### src/rtl/clk_gen_trim_ctrl.sv
`timescale 1ns/1ps
// clk_gen_trim_ctrl
//   Closed-loop trim controller for the ring-oscillator clock generator.
//   It enables the oscillator and waits for it to settle. It then counts
//   prescaled oscillator ticks over a fixed window of reference cycles and
//   steps the trim code until the count lies within target +/- tol.
//   After LOCK_CNT consecutive in-band windows it raises locked_o, and it
//   keeps measuring while locked.
//
// Ports
//   clk_i            reference clock, all logic on posedge
//   async_reset_n_i  asynchronous active-low reset
//   en_i             level enable of the calibration loop
//   target_i         desired ticks per window (used at each ADJUST)
//   tol_i            allowed deviation from target (used at each ADJUST)
//   osc_tick_i       single-cycle pulse per prescaled oscillator period (synced)
//   osc_en_o         ring-oscillator enable
//   trim_o           oscillator trim code, higher = faster
//   meas_o           tick count of the last completed window
//   meas_valid_o     one-cycle pulse when meas_o updates
//   locked_o         frequency in band for >= LOCK_CNT windows
//   err_o            sticky: trim saturated while out of band
//
// state    | meaning
// ---------+-------------------------------------------------------------
// IDLE     | loop off, oscillator disabled
// SETTLE   | oscillator running, waiting SETTLE_CYC cycles after a change
// MEASURE  | counting ticks over WINDOW cycles
// ADJUST   | one cycle: compare count to band, step trim or count lock
// FAIL     | trim saturated out of band; held until en_i drops
module clk_gen_trim_ctrl #(
  parameter int TRIM_W     = 5,
  parameter int TRIM_RESET = 16,
  parameter int CNT_W      = 16,
  parameter int WINDOW     = 1024,
  parameter int SETTLE_CYC = 64,
  parameter int LOCK_CNT   = 3
) (
  input  logic              clk_i,
  input  logic              async_reset_n_i,
  input  logic              en_i,
  input  logic [CNT_W-1:0]  target_i,
  input  logic [CNT_W-1:0]  tol_i,
  input  logic              osc_tick_i,
  output logic              osc_en_o,
  output logic [TRIM_W-1:0] trim_o,
  output logic [CNT_W-1:0]  meas_o,
  output logic              meas_valid_o,
  output logic              locked_o,
  output logic              err_o
);

  localparam int WIN_W = $clog2(WINDOW);
  localparam int SET_W = (SETTLE_CYC > 1) ? $clog2(SETTLE_CYC) : 1;
  localparam int LCK_W = $clog2(LOCK_CNT + 1);

  localparam logic [WIN_W-1:0]  WIN_LAST  = WIN_W'(WINDOW - 1);
  localparam logic [SET_W-1:0]  SET_LAST  = SET_W'(SETTLE_CYC - 1);
  localparam logic [LCK_W-1:0]  LCK_MAX   = LCK_W'(LOCK_CNT);
  localparam logic [TRIM_W-1:0] TRIM_INIT = TRIM_W'(TRIM_RESET);
  localparam logic [TRIM_W-1:0] TRIM_MAX  = '1;
  localparam logic [CNT_W-1:0]  CNT_MAX   = '1;

  typedef enum logic [2:0] {
    ST_IDLE,
    ST_SETTLE,
    ST_MEASURE,
    ST_ADJUST,
    ST_FAIL
  } state_t;

  state_t            state;
  logic [CNT_W-1:0]  tick_cnt;
  logic [WIN_W-1:0]  win_cnt;
  logic [SET_W-1:0]  settle_cnt;
  logic [LCK_W-1:0]  lock_cnt;

  logic [CNT_W:0]    lo_diff;
  logic [CNT_W:0]    hi_sum;
  logic [CNT_W-1:0]  band_lo;
  logic [CNT_W-1:0]  band_hi;
  logic              below;
  logic              above;
  logic [CNT_W-1:0]  tick_next;
  logic [LCK_W-1:0]  lock_next;

  // Band limits use one extra bit so that target-tol underflow and
  // target+tol overflow clamp instead of wrapping.
  always_comb begin
    lo_diff   = {1'b0, target_i} - {1'b0, tol_i};
    hi_sum    = {1'b0, target_i} + {1'b0, tol_i};
    band_lo   = lo_diff[CNT_W] ? '0 : lo_diff[CNT_W-1:0];
    band_hi   = hi_sum[CNT_W] ? CNT_MAX : hi_sum[CNT_W-1:0];
    below     = (meas_o < band_lo);
    above     = (meas_o > band_hi);
    tick_next = (osc_tick_i && (tick_cnt != CNT_MAX)) ? tick_cnt + CNT_W'(1) : tick_cnt;
    lock_next = (lock_cnt == LCK_MAX) ? lock_cnt : lock_cnt + LCK_W'(1);
  end

  always_ff @(posedge clk_i or negedge async_reset_n_i) begin
    if (!async_reset_n_i) begin
      state        <= ST_IDLE;
      osc_en_o     <= 1'b0;
      trim_o       <= TRIM_INIT;
      meas_o       <= '0;
      meas_valid_o <= 1'b0;
      locked_o     <= 1'b0;
      err_o        <= 1'b0;
      tick_cnt     <= '0;
      win_cnt      <= '0;
      settle_cnt   <= '0;
      lock_cnt     <= '0;
    end else begin
      meas_valid_o <= 1'b0;
      if ((state != ST_IDLE) && !en_i) begin
        // Abort: partial window is thrown away, trim and last measurement kept.
        state      <= ST_IDLE;
        osc_en_o   <= 1'b0;
        locked_o   <= 1'b0;
        err_o      <= 1'b0;
        tick_cnt   <= '0;
        win_cnt    <= '0;
        settle_cnt <= '0;
        lock_cnt   <= '0;
      end else begin
        case (state)
          ST_IDLE: begin
            if (en_i) begin
              state      <= ST_SETTLE;
              osc_en_o   <= 1'b1;
              settle_cnt <= SET_LAST;
            end
          end

          ST_SETTLE: begin
            if (settle_cnt == '0) begin
              state    <= ST_MEASURE;
              tick_cnt <= '0;
              win_cnt  <= WIN_LAST;
            end else begin
              settle_cnt <= settle_cnt - SET_W'(1);
            end
          end

          ST_MEASURE: begin
            // The last window cycle's tick goes straight into meas_o.
            if (win_cnt == '0) begin
              meas_o       <= tick_next;
              meas_valid_o <= 1'b1;
              state        <= ST_ADJUST;
            end else begin
              tick_cnt <= tick_next;
              win_cnt  <= win_cnt - WIN_W'(1);
            end
          end

          ST_ADJUST: begin
            if (below || above) begin
              lock_cnt <= '0;
              locked_o <= 1'b0;
              if ((below && (trim_o == TRIM_MAX)) || (above && (trim_o == '0))) begin
                err_o <= 1'b1;
                state <= ST_FAIL;
              end else begin
                trim_o     <= below ? trim_o + TRIM_W'(1) : trim_o - TRIM_W'(1);
                state      <= ST_SETTLE;
                settle_cnt <= SET_LAST;
              end
            end else begin
              lock_cnt <= lock_next;
              if (lock_next == LCK_MAX) locked_o <= 1'b1;
              // Trim unchanged, so no settling needed before the next window.
              state    <= ST_MEASURE;
              tick_cnt <= '0;
              win_cnt  <= WIN_LAST;
            end
          end

          ST_FAIL: begin
            state <= ST_FAIL;
          end

          default: begin
            state <= ST_IDLE;
          end
        endcase
      end
    end
  end

endmodule
### config.mk
export PLATFORM = ihp-sg13g2
export DESIGN_NAME = clk_gen_trim_ctrl
export DESIGN_NICKNAME = d
export VERILOG_FILES = /design/src/rtl/clk_gen_trim_ctrl.sv
export SDC_FILE = /design/constraint.sdc
export NUM_CORES = 1
export LEC_CHECK = 0
export ABC_AREA = 1
export BUFFER_PORTS_ARGS = -buffer_cell sg13g2_buf_2
export CORE_ASPECT_RATIO = 0.8
export CORE_MARGIN = 20
export CORE_UTILIZATION = 40
export DETAILED_ROUTE_END_ITERATION = 8
export GPL_ROUTABILITY_DRIVEN = 0
export GPL_TIMING_DRIVEN = 1
export PLACE_DENSITY_LB_ADDON = 0.25
export SLEW_MARGIN = 20
export SYNTH_ARGS = -nofsm -noshare
export SYNTH_HDL_FRONTEND = slang
export SYNTH_SLANG_ARGS = --single-unit
### constraint.sdc
create_clock -name clk_i -period 3.5 [get_ports clk_i]
set_clock_uncertainty 0.15 [all_clocks]
set_input_delay 0.175 -clock clk_i [delete_from_list [all_inputs] [get_ports clk_i]]
set_output_delay 0.175 -clock clk_i [all_outputs]
set_load 0.05 [all_outputs]
==> metrics.yaml, run 1 <==
finalCriticalPeriod_ns: 3.07
register_bit_count_reported_by_yosys: 62
globalRoute.totalOverflow: 0
setup_viol: 0
vdd_drop_max_v: 0.0180
tritoncts: "built"
drtIter0Drc: 122
share_clk_of_total_power_pct: 30.6
timing.critical_path.to_type: "register"
io_buffers: 60
switching_fraction_of_total_power_pct: 29.0
proportion_of_layout_cells_with_a_drive_suffix_above_1_pct: 14.2
synth_top_flop_cell: "sg13g2_dfrbpq_1"
critical_path.max_stage_delay_ns: 0.15
synth.lib_cells_used.distinct: 34
netlist_instances: 772
globalRouteTotalUtil_pct: 6.56
die-area_um2: 36700
worst-r2r-setup-slack_ns: 0.77
share_of_yosys_cell_area_claimed_by_the_top_area_cell_type_pct: 33.1
clk_pin_slew_worst_paths_ns: 0.03
slew_headroom_pct: 87.4
flow.area_growth_from_synthesis_pct: 14.3
seq_power_share_pct: 40.6
grt_setup_unrepaired: "false"
finalHoldViolations: 0
synth_top_cells_by_area: "sg13g2_dfrbpq_1 (33%), sg13g2_nand2_1 (14%), sg13g2_nand3_1 (6.8%)"
detail_route.drc_violations: 0
failed_checks: "fanout limit"
synth_warn: 1
power.net_switching_w: 0.000892
path_max_fanout: 8
instances_no_fill: 867
maximum_root_to_sink_buffer_count: 2
core_footprint_um2: 22400
worst_margin_slew_ns: 0.316
htree_levels: 4
via_density_per_instance: 5.51
slew_violations: 0
row_count: 35
tritoncts.num_buffers: 17
synth.yosys.seq_area_share_pct: 33.1
floorplan.initialDensity_pct: 41.0
power-per-cell-area_nw_per_um2: 294
leakagePower_nw: 789
ioPinCount: 61
maxCapViolCount: 0
place.detailed.instances: 845
die_h_um: 175
first_pass_iters: 4
timing.critical_path.mode_cell: "sg13g2_nand2_2"
postSynthAreaPerCell_um2: 11.9
worst_min_path_class: "in -> reg"
number_of_antenna_violations_at_the_first_check_in_global_routing: 0
critical_path_launch_point_type: "primary input"
grt_pass1_vias: 4954
grt_first_pass_wirelength_um: 28300
grt_max_degree: 17
dp_hpwl_um: 14000
dr_total_vias: 4781
clk_latency_ns: 0.29
critPathArrivalTime_ns: 3.08
setup_total_negative_slack_ns: 0
num_antenna_cells: 0
yosys.area.top_type: "sg13g2_dfrbpq_1"
final_antenna_net_count: 0
die_width_um: 209
drt_wl_total_um: 17100
req_time_crit_path_ns: 3.51
worst-setup-path-type: "in -> reg"
comb_power_share_pct: 28.8
timing.fmax_mhz: 326
tap_cells: 0
finish.net_count: 903
whs_ns: 0.121
cts.sink_count: 62
cellInternalPower_w: 0.00218
route.detailed.wl_per_inst_um: 19.7
crit_slowest_cell: "sg13g2_nand3_1"
post_synth_net_total: 808
cts-root-buf: "sg13g2_buf_8"
syn_area_um2: 9160
outcome: "finished, violations left"
fanout_violations: 1
timing.final.crit_share_pct: 87.7
## per-layer routing
metal	wire (um)	track usage, %
Metal4	170	0
Metal3	8440	11.8
Metal2	8440	14.8
Metal5	26	0
## path summary, 6_finish.rpt
check / from / to / cells past startpoint
worst min-delay path: osc_tick_i / meas_o[0] / 4
min in group asynchronous: async_reset_n_i / win_cnt[1] / 2
worst min register to register: osc_en_o / osc_en_o / 2
worst max-delay path: target_i[1] / tick_cnt[0] / 37
max in group asynchronous: async_reset_n_i / meas_o[1] / 4
worst max register to register: meas_o[0] / tick_cnt[0] / 36
## cell usage after synthesis (2+ instances only)
| cell | n |
|---|---|
| sg13g2_buf_8 | 3 |
| sg13g2_a221oi_1 | 2 |
| sg13g2_buf_1 | 5 |
| sg13g2_inv_4 | 2 |
| sg13g2_inv_2 | 3 |
| sg13g2_a21o_1 | 11 |
| sg13g2_nor2_1 | 76 |
| sg13g2_nor3_1 | 11 |
| sg13g2_nor2b_1 | 19 |
| sg13g2_buf_16 | 2 |
| sg13g2_nor2_2 | 2 |
| sg13g2_nand3b_1 | 4 |
| sg13g2_nand3_1 | 69 |
| sg13g2_inv_1 | 106 |
| sg13g2_nand4_1 | 2 |
| sg13g2_nor4_1 | 5 |
| sg13g2_o21ai_1 | 66 |
| sg13g2_dfrbpq_1 | 62 |
| sg13g2_xnor2_1 | 36 |
| sg13g2_xor2_1 | 2 |
| sg13g2_mux2_1 | 3 |
| sg13g2_nand2_1 | 178 |
| sg13g2_buf_2 | 2 |
| sg13g2_nand2b_1 | 21 |
| sg13g2_nand2_2 | 34 |
| sg13g2_a21oi_1 | 38 |
## placed cells by master (no fill, tap or decap), types with 3 or more instances in the layout
cell type and n:
sg13g2_buf_2 60, sg13g2_a21o_1 11, sg13g2_o21ai_1 66, sg13g2_a21oi_1 38, sg13g2_nand2b_1 21, sg13g2_inv_1 108, sg13g2_mux2_1 3, sg13g2_buf_16 16
sg13g2_nand3b_1 4, sg13g2_buf_1 27, sg13g2_inv_2 3, sg13g2_nand2_2 34, sg13g2_nor3_1 11, sg13g2_nor2_1 76, sg13g2_dfrbpq_1 62, sg13g2_nor4_1 5
sg13g2_xnor2_1 36, sg13g2_nor2b_1 19, sg13g2_nand2_1 178, sg13g2_nand3_1 69
## area by class of cell
type | instances | area, um2
Clock buffer | 17 | 749
Sequential cell | 62 | 3040
Clock inverter | 2 | 10.9
Multi-Input combinational cell | 585 | 5240
Fill cell | 1428 | 11900
Timing Repair Buffer | 89 | 780
Inverter | 112 | 655
## sequential cells by signal (all words and copies together), names as in the netlist
signal        count
meas_o           16
settle_cnt        6
meas_valid_o      1
win_cnt          10
err_o             1
osc_en_o          1
tick_cnt         16
state             3
lock_cnt          2
trim_o            5
locked_o          1
## cell families after synthesis
kind of cell	synth area share (%)
simple gates	38.2
buf+inv	9.66
compound gates	12.4
flops	33.1
xor+xnor	6.02
mux	0.594
## power by group through the flow
stage,sequential [W],clock [W],combinational (W)
2_1_floorplan,0.00130,0,0.000717
3_3_place_gp,0.00126,0,0.000859
3_5_place_dp,0.00126,0,0.000858
4_1_cts,0.00125,0.000958,0.000868
5_1_grt,0.00126,0.000997,0.00100
6_report,0.00125,0.000942,0.000887
## critical path, delay by kind of cell
family	cells	cell delay, ns
simple gates	26	2.00
xor+xnor	1	0.10
buf+inv	8	0.65
compound gates	2	0.14
## through the flow
stage | util (%) | total power, W | instance area (um2) | worst slack [ns]
detailed placement | 43.2 | 0.00211 | 9670 | 0.0682
finish | 46.9 | 0.00308 | 10500 | 0.431
floorplan | - | 0.00202 | 9160 | 0.879
global placement | 43.2 | 0.00211 | 9670 | 0.276
global route | 46.9 | 0.00326 | 10500 | 0.00927
CTS | 46.7 | 0.00307 | 10400 | 0.368
## timing repair
item,CTS,global route
resized for setup,0,0
endpoints found under the hold margin,1,0
setup endpoints to repair,0,13
setup buffers,0,2
hold buffers,1,0
No activity file was read; power rests on OpenSTA's default activity.
==> run 2, diff against run 1 <==
--- a/config.mk
+++ b/config.mk
@@ -14,6 +14,7 @@
 export GPL_ROUTABILITY_DRIVEN = 0
 export GPL_TIMING_DRIVEN = 1
 export PLACE_DENSITY_LB_ADDON = 0.25
+export REMOVE_ABC_BUFFERS = 1
 export SLEW_MARGIN = 20
 export SYNTH_ARGS = -nofsm -noshare
 export SYNTH_HDL_FRONTEND = slang
==> run 2 against run 1 <==
The run still ends with fanout limit unresolved. Clock power about the same. Flip-flop and latch count unchanged. First-iteration DRC count increased by 44%. Total power increased by 0.30%. Worst hold slack got worse by 0.0039 ns. Register-to-register slack about the same. Setup slack got worse by 0.013 ns. Routed wire length decreased by 1.9%. Fmax decreased by 0.42%. Non-clock buffer count increased by 4. Critical path type unchanged. Largest cell class unchanged. Largest power group unchanged.
==> metrics.yaml, run 2 (synthesis results as in run 1) <==
leakagePower_nw: 786  # -0.43%
clk_latency_ns: 0.29  # about the same
dr_total_vias: 4742  # -0.82%
globalRouteTotalUtil_pct: 6.32  # -0.24 points
maximum_root_to_sink_buffer_count: 2  # unchanged
flow.area_growth_from_synthesis_pct: 14.8
vdd_drop_max_v: 0.00503  # -72%
power-per-cell-area_nw_per_um2: 294  # -0.11%
dp_hpwl_um: 13600  # -2.7%
htree_levels: 4  # unchanged
drt_wl_total_um: 16800  # -1.9%
proportion_of_layout_cells_with_a_drive_suffix_above_1_pct: 14.5  # +0.28 points
grt_max_degree: 17  # unchanged
grt_pass1_vias: 4914  # -0.81%
worst_min_path_class: "in -> reg"
setup_viol: 0  # unchanged
maxCapViolCount: 0  # unchanged
first_pass_iters: 4  # unchanged
tap_cells: 0  # unchanged
row_count: 35  # unchanged
top_regs: "meas_o (16), tick_cnt (16), win_cnt (10)"
cts-root-buf: "sg13g2_buf_8"
finalHoldViolations: 0  # unchanged
setup_total_negative_slack_ns: 0  # unchanged
detail_route.drc_violations: 0  # unchanged
ioPinCount: 61  # unchanged
floorplan.initialDensity_pct: 41.0  # unchanged
grt_first_pass_wirelength_um: 27800  # -1.8%
cts.sink_count: 62  # unchanged
timing.critical_path.mode_cell: "sg13g2_nand2_2"
num_antenna_cells: 0  # unchanged
critical_path.max_stage_delay_ns: 0.15  # about the same
req_time_crit_path_ns: 3.51  # about the same
timing.critical_path.to_type: "register"
fanout_violations: 1  # unchanged
number_of_antenna_violations_at_the_first_check_in_global_routing: 0  # unchanged
crit_slowest_cell: "sg13g2_nand3_1"
tritoncts: "built"
failed_checks: "fanout limit"
slew_headroom_pct: 87.8  # +0.38 points
via_density_per_instance: 5.44  # -1.3%
globalRoute.totalOverflow: 0  # unchanged
drtIter0Drc: 176  # +44%
finish.utilization_pct: 47.0  # +0.19 points
grt_setup_unrepaired: "false"
critical_path_launch_point_type: "primary input"
die_h_um: 175  # unchanged
layout_commonest_cell: "sg13g2_nand2_1"
die-area_um2: 36700  # unchanged
most-common-layout-cells: "sg13g2_nand2_1 (178), sg13g2_inv_1 (108), sg13g2_nor2_1 (76)"
path_max_fanout: 8  # unchanged
tritoncts.num_buffers: 17  # unchanged
clk_pin_slew_worst_paths_ns: 0.03  # about the same
final_antenna_net_count: 0  # unchanged
timing.fmax_mhz: 324  # -0.42%
io_buffers: 60  # unchanged
worst-setup-path-type: "in -> reg"
setup_ws_ns: 0.418  # -0.0129 ns
route.detailed.wl_per_inst_um: 19.2  # -2.3%
outcome: "finished, violations left"
finish.net_count: 907  # +0.44%
die_width_um: 209  # unchanged
worst_margin_slew_ns: 0.307  # -0.00961 ns
worst_setup_timing_slack_at_the_placement_stage_ns: 0.0336  # -0.0346 ns
core_footprint_um2: 22400  # unchanged
multi_input_comb_area_um2: 5240  # unchanged
sequential_cell_area_um2: 3040  # unchanged
finalCriticalPeriod_ns: 3.08  # +0.0129 ns
timing.final.crit_share_pct: 88.1  # +0.37 points
fill_count: 1422  # -0.42%
slew_violations: 0  # unchanged
critPathArrivalTime_ns: 3.09  # about the same
run 2: changes by cell type in the layout (fill, tap and decap cells not counted):
cell,previous run,this run
sg13g2_buf_2,60,63
sg13g2_dlygate4sd3_1,1,2
run 2: cell type report:
| class | count | share of cell area [%] |
|---|---|---|
| multi-input combinational | 585 | 49.8 |
| sequential | 62 | 28.9 |
| timing repair buffer | 93 | 7.83 |
| clock buffer | 17 | 7.13 |
| inverter | 112 | 6.23 |
| clock inverter | 2 | 0.104 |
run 2: worst paths after layout:
kind	start	endpoint	slack, ns	depth (start not counted)
max in group asynchronous	async_reset_n_i	tick_cnt[12]	2.05	5
worst max register to register	meas_o[0]	tick_cnt[2]	0.76	36
worst min register to register	osc_en_o	osc_en_o	0.13	2
worst min-delay path	osc_tick_i	tick_cnt[0]	0.12	5
worst max-delay path	target_i[1]	tick_cnt[2]	0.42	37
min in group asynchronous	async_reset_n_i	locked_o	0.33	2
run 2: report_power, final:
part	internal [W]	total (W)	switching, W
Combinational	0.000341	0.000898	0.000556
Sequential	0.00117	0.00125	0.0000790
Clock	0.000684	0.000939	0.000255
Total	0.00220	0.00309	0.000890
run 2: what timing repair did:
item / CTS / global route
endpoints found under the hold margin: 4 / 0
endpoints found under the setup margin: 0 / 14
gates resized for setup: 0 / 2
setup buffers: 0 / 4
hold buffers: 2 / 0
run 2: worst max-delay path: cells and delay by family:
kind / cells / cell delay [ns]
AND/OR/NAND/NOR: 26 / 2.03
buffers and inverters: 8 / 0.63
AO/OA/AOI/OAI: 2 / 0.15
XOR/XNOR: 1 / 0.10
run 2: per-stage QoR:
stage	cells	hold slack [ns]	power [W]	cell area, um2
floorplan	759	0.120	0.00188	8930
global placement	846	0.125	0.00211	9670
detailed placement	846	0.126	0.00212	9670
CTS	867	0.111	0.00307	10500
global route	871	0.148	0.00326	10500
finish	871	0.117	0.00309	10500
run 2: layer usage:
metal / global-route usage [%] / wire length (um)
Metal4: 0 / 150
Metal2: 14.2 / 8440
Metal5: 0 / 0
Metal3: 11.3 / 8160
==> run 3, diff against run 2 <==
--- a/config.mk
+++ b/config.mk
@@ -13,6 +13,7 @@
 export DETAILED_ROUTE_END_ITERATION = 8
 export GPL_ROUTABILITY_DRIVEN = 0
 export GPL_TIMING_DRIVEN = 1
+export MAX_ROUTING_LAYER = Metal4
 export PLACE_DENSITY_LB_ADDON = 0.25
 export REMOVE_ABC_BUFFERS = 1
 export SLEW_MARGIN = 20
==> run 3 against run 2 <==
The flow still finishes with violations (fanout limit). Critical endpoint unchanged. Die area did not move. Worst hold slack better by 0.0058 ns. Critical path type unchanged. Non-clock buffer count unchanged. Combinational power hardly changed.
==> metrics.yaml, run 3 (synthesis results as in run 1) <==
whs_endpoint: "tick_cnt[0]"
cpLargestDelayFamily: "simple AND/OR/NAND/NOR gates"
setup_total_negative_slack_ns: 0  # unchanged
vdd_drop_max_v: 0.00503  # +0.10%
die-area_um2: 36700  # unchanged
ioPinCount: 61  # unchanged
failed_checks: "fanout limit"
worst-r2r-setup-slack_ns: 0.75  # about the same
start_of_the_worst_register_to_register_path: "meas_o[0]"
worst_setup_timing_slack_at_the_placement_stage_ns: 0.0336  # unchanged
critical_path.max_stage_delay_ns: 0.15  # about the same
cts.sink_count: 62  # unchanged
cts-root-buf: "sg13g2_buf_8"
io_buffers: 60  # unchanged
grt_first_pass_wirelength_um: 27900  # about the same
htree_levels: 4  # unchanged
worstPathBufferInverterCount: 8  # unchanged
timing.final.crit_share_pct: 87.9  # -0.17 points
num_antenna_cells: 0  # unchanged
setup_viol: 0  # unchanged
most-common-layout-cells: "sg13g2_nand2_1 (178), sg13g2_inv_1 (108), sg13g2_nor2_1 (76)"
tritoncts: "built"
grt_max_degree: 17  # unchanged
seq_power_share_pct: 40.5  # about the same
globalRouteTotalUtil_pct: 8.78  # +2.5 points
maximum_root_to_sink_buffer_count: 2  # unchanged
clk_latency_ns: 0.29  # about the same
switching_fraction_of_total_power_pct: 28.8  # about the same
worst-setup-path-type: "in -> reg"
timing.critical_path.to_type: "register"
drtIter0Drc: 168  # -4.5%
grt_setup_unrepaired: "false"
rr_worst_depth: 36  # unchanged
worst_margin_slew_ns: 0.298  # -0.00832 ns
dp_hpwl_um: 13600  # unchanged
finish.net_count: 907  # unchanged
die_width_um: 209  # unchanged
first_pass_iters: 4  # unchanged
leakagePower_nw: 786  # unchanged
timing.fmax_mhz: 325  # +0.19%
slew_headroom_pct: 88.1  # +0.33 points
setup_ws_ns: 0.424  # +0.00590 ns
power-per-cell-area_nw_per_um2: 293  # about the same
crit_slowest_cell: "sg13g2_nand3_1"
finalCriticalPeriod_ns: 3.08  # -0.00590 ns
worst_min_path_class: "in -> reg"
timing.critical_path.mode_cell: "sg13g2_nand2_2"
via_density_per_instance: 5.43  # -0.32%
detail_route.drc_violations: 0  # unchanged
flow.area_growth_from_synthesis_pct: 14.8  # unchanged
req_time_crit_path_ns: 3.51  # about the same
globalRoute.totalOverflow: 0  # unchanged
path_max_fanout: 8  # unchanged
finalHoldViolations: 0  # unchanged
critPathArrivalTime_ns: 3.08  # about the same
fanout_violations: 1  # unchanged
top_regs: "meas_o (16), tick_cnt (16), win_cnt (10)"
fill_count: 1422  # unchanged
holdPathStages: 5  # unchanged
proportion_of_layout_cells_with_a_drive_suffix_above_1_pct: 14.5  # unchanged
number_of_antenna_violations_at_the_first_check_in_global_routing: 0  # unchanged
cellInternalPower_w: 0.00220  # about the same
tap_cells: 0  # unchanged
maxCapViolCount: 0  # unchanged
grt_pass1_vias: 4940  # +0.53%
tritoncts.num_buffers: 17  # unchanged
clk_pin_slew_worst_paths_ns: 0.03  # about the same
core_footprint_um2: 22400  # unchanged
layout_commonest_cell: "sg13g2_nand2_1"
route.detailed.wl_per_inst_um: 19.2  # about the same
final_antenna_net_count: 0  # unchanged
outcome: "finished, violations left"
dr_total_vias: 4727  # -0.32%
row_count: 35  # unchanged
power.net_switching_w: 0.000889  # -0.12%
share_clk_of_total_power_pct: 30.4  # about the same
floorplan.initialDensity_pct: 41.0  # unchanged
drt_wl_total_um: 16700  # about the same
critical_path.reg2reg.endpoint: "tick_cnt[2]"
slew_violations: 0  # unchanged
comb_power_share_pct: 29.1  # about the same
die_h_um: 175  # unchanged
critical_path_launch_point_type: "primary input"
startpoint_of_the_worst_hold_path: "osc_tick_i"
## run 3: power groups by stage
stage          registers [W]  clock network (W)  logic (W)
6_report             0.00125           0.000939   0.000898
2_1_floorplan        0.00130                  0   0.000574
5_1_grt              0.00126           0.000982    0.00101
3_3_place_gp         0.00126                  0   0.000855
3_5_place_dp         0.00126                  0   0.000860
4_1_cts              0.00125           0.000951   0.000867
## run 3: area by class of cell
type,count,area (um2),share of cell area (%)
Clock buffer,17,749,7.13
Clock inverter,2,10.9,0.104
Inverter,112,655,6.23
Multi-Input combinational cell,585,5240,49.8
Sequential cell,62,3040,28.9
Timing Repair Buffer,93,824,7.83
## run 3: metal layers
layer | share of wire, % | up-vias | GRT usage (%) | routed length (um)
Metal3 | 49 | 20 | 11.3 | 8180
Metal5 | 0 | - | - | 0
Metal4 | 0.43 | 0 | 0 | 72
Metal2 | 51 | 2011 | 14.2 | 8490
Metal1 | - | 2696 | - | -
## run 3: worst register-to-register path, delay by kind of cell (launching register included)
family / cells / stage delay, ns
simple gates: 28 / 1.54
flops: 1 / 0.28
buf+inv: 4 / 0.32
compound gates: 4 / 0.34
## run 3: metrics by stage
stage	utilization, %	total power, W	hold WS, ns	cell area (um2)	std cells
after floorplan	-	0.00188	0.120	8930	759
after global placement	43.3	0.00211	0.125	9670	846
after detailed placement	43.3	0.00212	0.126	9670	846
after CTS	46.8	0.00307	0.111	10500	867
after global routing	47.0	0.00326	0.148	10500	871
final	47.0	0.00309	0.123	10500	871
## run 3: worst max path at each step
stage	start	endpoint	cells past startpoint
3_5_place_dp	target_i[1]	tick_cnt[2]	36
2_1_floorplan	tol_i[1]	tick_cnt[0]	36
3_3_place_gp	target_i[1]	tick_cnt[13]	36
5_1_grt	target_i[1]	tick_cnt[11]	38
6_report	target_i[1]	tick_cnt[2]	37
4_1_cts	target_i[1]	tick_cnt[5]	36
## run 3: repair_timing
item	CTS	global route
resized for setup	0	2
endpoints found under the hold margin	4	0
hold buffers	2	0
setup endpoints to repair	0	14
setup buffers	0	4
